`config.mk`:
```
export PLATFORM = ihp-sg13g2
export DESIGN_NAME = barrido_anodos_display
export DESIGN_NICKNAME = d
export VERILOG_FILES = /design/src/rtl/barrido_anodos_display.sv
export SDC_FILE = /design/constraint.sdc
export NUM_CORES = 1
export LEC_CHECK = 0
export BUFFER_PORTS_ARGS = -buffer_cell sg13g2_buf_2
export CAP_MARGIN = 10
export CORE_UTILIZATION = 45
export CTS_BUF_LIST = sg13g2_buf_8
export DETAILED_ROUTE_END_ITERATION = 8
export GPL_TIMING_DRIVEN = 0
export HOLD_SLACK_MARGIN = 0.05
export PLACE_DENSITY_LB_ADDON = 0.15
export SYNTH_ARGS = -nofsm -noshare
export SYNTH_HDL_FRONTEND = slang
export SYNTH_SLANG_ARGS = --single-unit
```
`constraint.sdc`:
```
create_clock -name clk -period 1.3 [get_ports clk]
set_input_delay 0.13 -clock clk [delete_from_list [all_inputs] [get_ports clk]]
set_output_delay 0.13 -clock clk [all_outputs]
set_load 0.05 [all_outputs]
```
`src/rtl/barrido_anodos_display.sv`:
```
`default_nettype none
// ============================================================================
// Module      : barrido_anodos_display
// Description : Scan controller for a 4-digit 7-segment display. Drives the
//               digit index for the decoder and the matching active-low anode
//               enables, with an optional blanking gap between digits to
//               suppress ghosting.
// Revision    : 1.0 - initial release
// ============================================================================
module barrido_anodos_display #(
  parameter int CNT_WIDTH    = 17,
  parameter int REFRESH_DIV  = 100000,
  parameter int BLANK_CYCLES = 1000
) (
  input  logic       clk,
  input  logic       reset,
  input  logic       habilitar,
  output logic [1:0] seleccion,
  output logic [3:0] anodos,
  output logic       tick_digito
);

  typedef enum logic [0:0] {
    MOSTRAR = 1'b0,
    APAGAR  = 1'b1
  } estado_t;

  // Terminal counts of each phase. With no gap, the APAGAR terminal is never used.
  localparam logic [CNT_WIDTH-1:0] c_ult_mostrar = CNT_WIDTH'(REFRESH_DIV - 1);
  localparam logic [CNT_WIDTH-1:0] c_ult_apagar  =
    CNT_WIDTH'((BLANK_CYCLES > 0) ? (BLANK_CYCLES - 1) : 0);
  localparam logic [CNT_WIDTH-1:0] c_uno         = CNT_WIDTH'(1);
  localparam logic                 c_con_hueco   = (BLANK_CYCLES > 0);
  localparam logic [3:0]           c_apagado     = 4'b1111;

  estado_t              r_estado, w_estado_n;
  logic [CNT_WIDTH-1:0] r_cnt,    w_cnt_n;
  logic [1:0]           r_sel,    w_sel_n;
  logic [3:0]           r_anodos, w_anodos_n;
  logic                 r_tick,   w_tick_n;

  // State, counter and all outputs are registered; reset blanks the display.
  always_ff @(posedge clk or posedge reset) begin
    if (reset) begin
      r_estado <= MOSTRAR;
      r_cnt    <= '0;
      r_sel    <= 2'd0;
      r_anodos <= c_apagado;
      r_tick   <= 1'b0;
    end else begin
      r_estado <= w_estado_n;
      r_cnt    <= w_cnt_n;
      r_sel    <= w_sel_n;
      r_anodos <= w_anodos_n;
      r_tick   <= w_tick_n;
    end
  end

  // Next-state logic; everything holds while habilitar is low. The anode
  // decode uses the next index so anodos and seleccion switch on the same edge.
  always_comb begin
    w_estado_n = r_estado;
    w_cnt_n    = r_cnt;
    w_sel_n    = r_sel;
    w_tick_n   = 1'b0;
    w_anodos_n = c_apagado;

    if (habilitar) begin
      case (r_estado)
        MOSTRAR: begin
          if (r_cnt == c_ult_mostrar) begin
            w_cnt_n = '0;
            if (c_con_hueco) begin
              w_estado_n = APAGAR;
            end else begin
              w_sel_n  = r_sel + 2'd1;
              w_tick_n = 1'b1;
            end
          end else begin
            w_cnt_n = r_cnt + c_uno;
          end
        end
        APAGAR: begin
          if (r_cnt == c_ult_apagar) begin
            w_cnt_n    = '0;
            w_estado_n = MOSTRAR;
            w_sel_n    = r_sel + 2'd1;
            w_tick_n   = 1'b1;
          end else begin
            w_cnt_n = r_cnt + c_uno;
          end
        end
        default: begin
          w_estado_n = MOSTRAR;
          w_cnt_n    = '0;
        end
      endcase

      if (w_estado_n == MOSTRAR) begin
        w_anodos_n = ~(4'b0001 << w_sel_n);
      end
    end
  end

  assign seleccion   = r_sel;
  assign anodos      = r_anodos;
  assign tick_digito = r_tick;

endmodule
`default_nettype wire

```
==> impl_metrics.json, run 1 <==
{
  "ys_ff_latch": 25,
  "drv_fanout": 0,
  "utilization": 0.544,
  "cts_tree": "built",
  "grt_pass1_vias": 1001,
  "syn_avg_cell_area_um2": 17.5,
  "maxSlewViolCount": 0,
  "yosysUniqueCellTypes": 21,
  "final.min_clock_period_ns": 1.23,
  "yosys_warnings": 1,
  "drtPass1Iterations": 4,
  "setup_violations": 0,
  "wl_per_cell_um": 22.9,
  "power_density_nw_per_um2": 776,
  "fin_nets": 161,
  "vias": 1000,
  "pwr-share-clk": 0.236,
  "drv_cap": 0,
  "area_delta_synth_final_pct": 15.2,
  "netlist_instances": 129,
  "crit_fanout": 6,
  "worstSetupPathType": "flop to flop",
  "outcome": "complete, no violations",
  "drt-initial-drc-count": 49,
  "hpwl_um": 2560,
  "route.detailed.drc": 0,
  "fp-row-count": 18,
  "cts_sinks": 25,
  "fin_cells": 159,
  "arrival_ns": 1.25,
  "drt_wl_total_um": 3640,
  "swShare": 0.209,
  "diodes": 0,
  "worst_hold_path_type": "input port to flop",
  "gr-total-overflow": 0,
  "yosys.area.top_type": "dfrbpq_1",
  "syn_nets": 132,
  "fillers": 273,
  "fin_skew_ns": 0.00165,
  "drt-vias-per-instance": 6.29,
  "io_buffers": 8,
  "pwr-share-seq": 0.639,
  "ir_worst_vdd_mv": 12.1,
  "seq_area_frac_synth": 0.544,
  "required_ns": 1.32,
  "clock-root-buffer": "buf_8",
  "fin_crit_sh": 0.948,
  "critPathCaptureType": "flop",
  "r2r_slack_ns": 0.07,
  "num_io_pins": 10,
  "numCtsBuffers": 5,
  "dp_cells": 143,
  "hold_viol": 0,
  "synth.top_cells.by_count": "dfrbpq_1 (25), nand2_1 (14), inv_1 (13), nand3_1 (13)",
  "htreeDepth": 2,
  "synth_most_common_cell": "dfrbpq_1",
  "slew_headroom": 0.861,
  "clk_pin_slew_ns": 0.03,
  "antenna_found_initial": 0,
  "yosysTopAreaCellShare": 0.544,
  "core_area_um2": 4770,
  "track_usage": 0.0505,
  "fmaxAchievable_mhz": 812,
  "layout-drive-gt1-share": 0.145,
  "synth_ff_type": "dfrbpq_1",
  "startpoint_type": "flop",
  "mappedNetlistArea_um2": 2250,
  "initial_core_util": 0.472,
  "worst_pin_slew_ns": 0.349,
  "fp.dieH_um": 106,
  "synthTopCellsByArea": "dfrbpq_1 (54%), nand3_1 (5.2%), nand2_1 (4.5%)",
  "intPower_mw": 1.59,
  "grt_pass1_wl_um": 6030,
  "comb_power_share": 0.125,
  "holdWs_ns": 0.191,
  "cellLeakagePower_nw": 147,
  "clk_path_buf_depth": 2,
  "die_area_um2": 11200,
  "grt_max_degree": 9,
  "hold_buffers": 0,
  "die_w_um": 106,
  "p_switching_mw": 0.421,
  "ant_nets": 0,
  "gp_congestion": 0.450,
  "insertion_delay_ns": 0.14,
  "taps": 0
}
[placed cells by master, fill, tap and decap left out, types with 4 or more instances in the layout]
master,count
buf_2,11
dfrbpq_1,24
o21ai_1,6
a21oi_1,4
nand2_1,13
inv_1,16
buf_8,5
nand4_1,7
xor2_1,4
nand3_1,13
buf_1,11
xnor2_1,7
nor3_1,8
nor2_1,8
[cell type report]
type	instances	area, um2	area share
clock inverter	3	16.3	0.00629
multi-input combinational	90	938	0.362
sequential	25	1230	0.473
timing repair buffer	22	180	0.0692
inverter	13	70.8	0.0273
clock buffer	5	118	0.0455
buffer	1	45.4	0.0175
[sequential cells by signal, indices dropped and copies added, names as in the netlist]
| name | flops |
|---|---|
| r_cnt | 17 |
| anodos | 4 |
| r_estado | 1 |
| tick_digito | 1 |
| seleccion | 2 |
[power groups by stage]
stage	Clock, mW	Sequential [mW]	Combinational (mW)
final	0.476	1.29	0.251
after global routing	0.516	1.30	0.285
after CTS	0.485	1.28	0.235
after detailed placement	0	1.29	0.228
after global placement	0	1.28	0.214
after floorplan	0	1.27	0.182
[routing by layer]
layer / share of wire / global-route usage / up-vias / wire (um)
Metal1: - / - / 528 / -
Metal2: 0.55 / 0.133 / 451 / 2010
Metal3: 0.42 / 0.0758 / 19 / 1530
Metal4: 0.021 / 0 / 2 / 76
Metal5: 0.0066 / 0 / - / 24
[repair_timing]
action	4_1_cts	5_1_grt
pin swaps	1	3
gates resized for setup	1	4
setup buffers	4	4
endpoints found under the setup margin	11	15
[worst paths after layout]
kind                                            end  cells past startpoint                   from
min in group asynchronous     r_cnt[14]$_DFFE_PP0P_                      4                  reset
setup reg to reg           seleccion[1]$_DFFE_PP0P_                      5   r_cnt[7]$_DFFE_PP0P_
hold / removal                 r_cnt[9]$_DFFE_PP0P_                      3              habilitar
max in group asynchronous       anodos[0]$_DFF_PP1_                      4                  reset
setup / recovery           seleccion[1]$_DFFE_PP0P_                      5   r_cnt[7]$_DFFE_PP0P_
hold reg to reg               r_cnt[13]$_DFFE_PP0P_                      1  r_cnt[13]$_DFFE_PP0P_
[cells by family after synthesis]
group,count (synthesis),share of synthesized area
buffers and inverters,14,0.0516
muxes,1,0.00806
DFF,25,0.544
AOI/OAI and AO/OA,14,0.0604
and+or+nand+nor,64,0.265
xor gates and xnor gates,11,0.0709
[worst max-delay path, cell delays in order (launching register included)]
cell and delay [ns]:
dfrbpq_1 0.24, nand3_1 0.18, nor4_2 0.20, and4_2 0.27, nand3_1 0.11, xnor2_1 0.11
[stage by stage]
step | total power [mW] | area, um2 | worst slack, ns | setup TNS, ns
6_report | 2.01 | 2590 | 0.0680 | 0
3_3_place_gp | 1.50 | 2320 | -0.0794 | -0.206
5_1_grt | 2.10 | 2590 | -0.0451 | -0.171
2_1_floorplan | 1.45 | 2250 | 0.111 | 0
3_5_place_dp | 1.52 | 2370 | -0.316 | -1.78
4_1_cts | 2.00 | 2550 | 0.0367 | 0
Power figures use the tool's default switching activity.
==> run 2, diff against run 1 <==
--- a/config.mk
+++ b/config.mk
@@ -8,7 +8,7 @@
 export BUFFER_PORTS_ARGS = -buffer_cell sg13g2_buf_2
 export CAP_MARGIN = 10
 export CORE_UTILIZATION = 45
-export CTS_BUF_LIST = sg13g2_buf_8
+export CTS_BUF_LIST = sg13g2_buf_16
 export DETAILED_ROUTE_END_ITERATION = 8
 export GPL_TIMING_DRIVEN = 0
 export HOLD_SLACK_MARGIN = 0.05
==> constraint.sdc (replaced) <==
create_clock -name clk -period 1.01 [get_ports clk]
set_input_delay 0.101 -clock clk [delete_from_list [all_inputs] [get_ports clk]]
set_output_delay 0.101 -clock clk [all_outputs]
set_load 0.05 [all_outputs]
==> run 2 against run 1 <==
  * The run now ends with setup timing unresolved
  * Setup slack got worse by 0.16 ns
  * Sequential cell count did not move
  * Clock power is 110% higher
  * Non-clock buffer count up 16
  * Via count increased by 3.0%
  * Sequential share of layout area down 4.4 points
  * Critical path type unchanged
  * Largest power group unchanged
==> impl_metrics.json, run 2 (same netlist as run 1, synthesis figures left out) <==
{
  "outcome": "complete, but fails checks",
  "violations": "setup timing",
  "grt_pass1_wl_um": 6340,
  "worst_hold_path_type": "input port to flop",
  "arrival_ns": 1.12,
  "setup_violations": 20,
  "startpoint_type": "flop",
  "fin_nets": 177,
  "maxSlewViolCount": 0,
  "initial_core_util": 0.472,
  "slew_headroom": 0.906,
  "dp_slack_ns": -0.487,
  "worstSetupPathType": "flop to flop",
  "numCtsBuffers": 5,
  "wirelength_metal2_um": 2200,
  "wl_metal4_um": 105,
  "wl_per_cell_um": 22.1,
  "fin_crit_sh": 1.09,
  "cts_sinks": 25,
  "drt_wl_total_um": 3870,
  "final.min_clock_period_ns": 1.10,
  "total_power_mw": 3.09,
  "grt_pass1_vias": 1039,
  "grt.busiest_layer": "Metal2",
  "hold_viol": 0,
  "metal3_length_um": 1560,
  "fp.dieH_um": 106,
  "required_ns": 1.03,
  "critPathCaptureType": "flop",
  "metal4_usage": 0,
  "drt-initial-drc-count": 89,
  "clk_pin_slew_ns": 0.02,
  "largest_register_ffs": 17,
  "drv_cap": 0,
  "timing.final.ws_setup_ns": -0.0871,
  "worst_pin_slew_ns": 0.237,
  "layout-drive-gt1-share": 0.263,
  "hold_buffers": 0,
  "cellLeakagePower_nw": 136,
  "grt_max_degree": 9,
  "power_density_nw_per_um2": 1060,
  "rsz0062_at_grt": "true",
  "vias": 1030,
  "die_area_um2": 11200,
  "diodes": 0,
  "crit_fanout": 5,
  "io_buffers": 8,
  "hpwl_um": 2430,
  "fmaxAchievable_mhz": 911,
  "route.detailed.drc": 0,
  "num_io_pins": 10,
  "clock-root-buffer": "buf_16",
  "fin_cells": 175,
  "use_metal2": 0.145,
  "fp-row-count": 18,
  "cts_tree": "built",
  "gp_congestion": 0.450,
  "ant_nets": 0,
  "fin_skew_ns": 0.00108,
  "r2r_slack_ns": -0.09,
  "fin_tns_setup_ns": -0.944,
  "drt-vias-per-instance": 5.89,
  "clk_path_buf_depth": 2,
  "final_common_cell": "buf_1",
  "track_usage": 0.0535,
  "antenna_found_initial": 0,
  "drtPass1Iterations": 4,
  "fillers": 249,
  "taps": 0,
  "core_area_um2": 4770,
  "die_w_um": 106,
  "final_cell_mix": "buf_1 (22), inv_1 (16), buf_2 (15)",
  "metal3_usage": 0.0772,
  "regMostFlops": "r_cnt",
  "area_delta_synth_final_pct": 29.0,
  "htreeDepth": 2,
  "insertion_delay_ns": 0.13,
  "dp_cells": 143,
  "drv_fanout": 0,
  "gr-total-overflow": 0,
  "holdWs_ns": 0.188,
  "ir_worst_vdd_mv": 9.98
}
[run 2: changes by cell type in the layout (fill, tap and decap cells not counted), sizes merged]
cell,delta
buf,+16
[run 2: report_power, final]
part           internal, mW  switching, mW
clock network         0.729          0.286
registers              1.55         0.0931
logic                 0.188          0.240
total                  2.47          0.619
[run 2: worst max-delay path: stages, from the launching register on]
cell and delay, ns:
dfrbpq_2 0.20, buf_2 0.10, nand4_1 0.14, inv_1 0.08
and4_2 0.23, buf_2 0.10, nor3_2 0.03, a21o_1 0.11
[run 2: what timing repair did]
| item | 4_1_cts | 5_1_grt |
|---|---|---|
| setup buffers | 17 | 7 |
| gates resized for setup | 13 | 2 |
| pin swaps | 18 | 11 |
| setup endpoints to repair | 21 | 21 |
[run 2: path summary, 6_finish.rpt]
kind                                       start                     to  cells after the start
setup reg to reg            r_cnt[0]$_DFFE_PP0P_   r_cnt[3]$_DFFE_PP0P_                      7
hold reg to reg            r_cnt[13]$_DFFE_PP0P_  r_cnt[13]$_DFFE_PP0P_                      1
setup / recovery            r_cnt[0]$_DFFE_PP0P_   r_cnt[3]$_DFFE_PP0P_                      7
min in group asynchronous                  reset   r_cnt[3]$_DFFE_PP0P_                      4
max in group asynchronous                  reset  tick_digito$_DFF_PP0_                      4
hold / removal                         habilitar   r_cnt[9]$_DFFE_PP0P_                      3
[run 2: stage by stage]
stage	utilization	area (um2)
floorplan	-	2300
global placement	0.497	2370
detailed placement	0.506	2410
CTS	0.597	2850
global route	0.609	2900
finish	0.609	2900
[run 2: layer usage]
layer	vias up	part of all wire
Metal1	565	-
Metal2	449	0.57
Metal3	16	0.40
Metal4	0	0.027
Metal5	-	0
[run 2: area by class of cell]
cell class	instances	area, um2	area share
Buffer	1	45.4	0.0156
Clock buffer	5	227	0.0781
Clock inverter	3	16.3	0.00562
Inverter	13	70.8	0.0244
Multi-Input combinational cell	90	991	0.341
Sequential cell	25	1240	0.428
Timing Repair Buffer	38	310	0.107
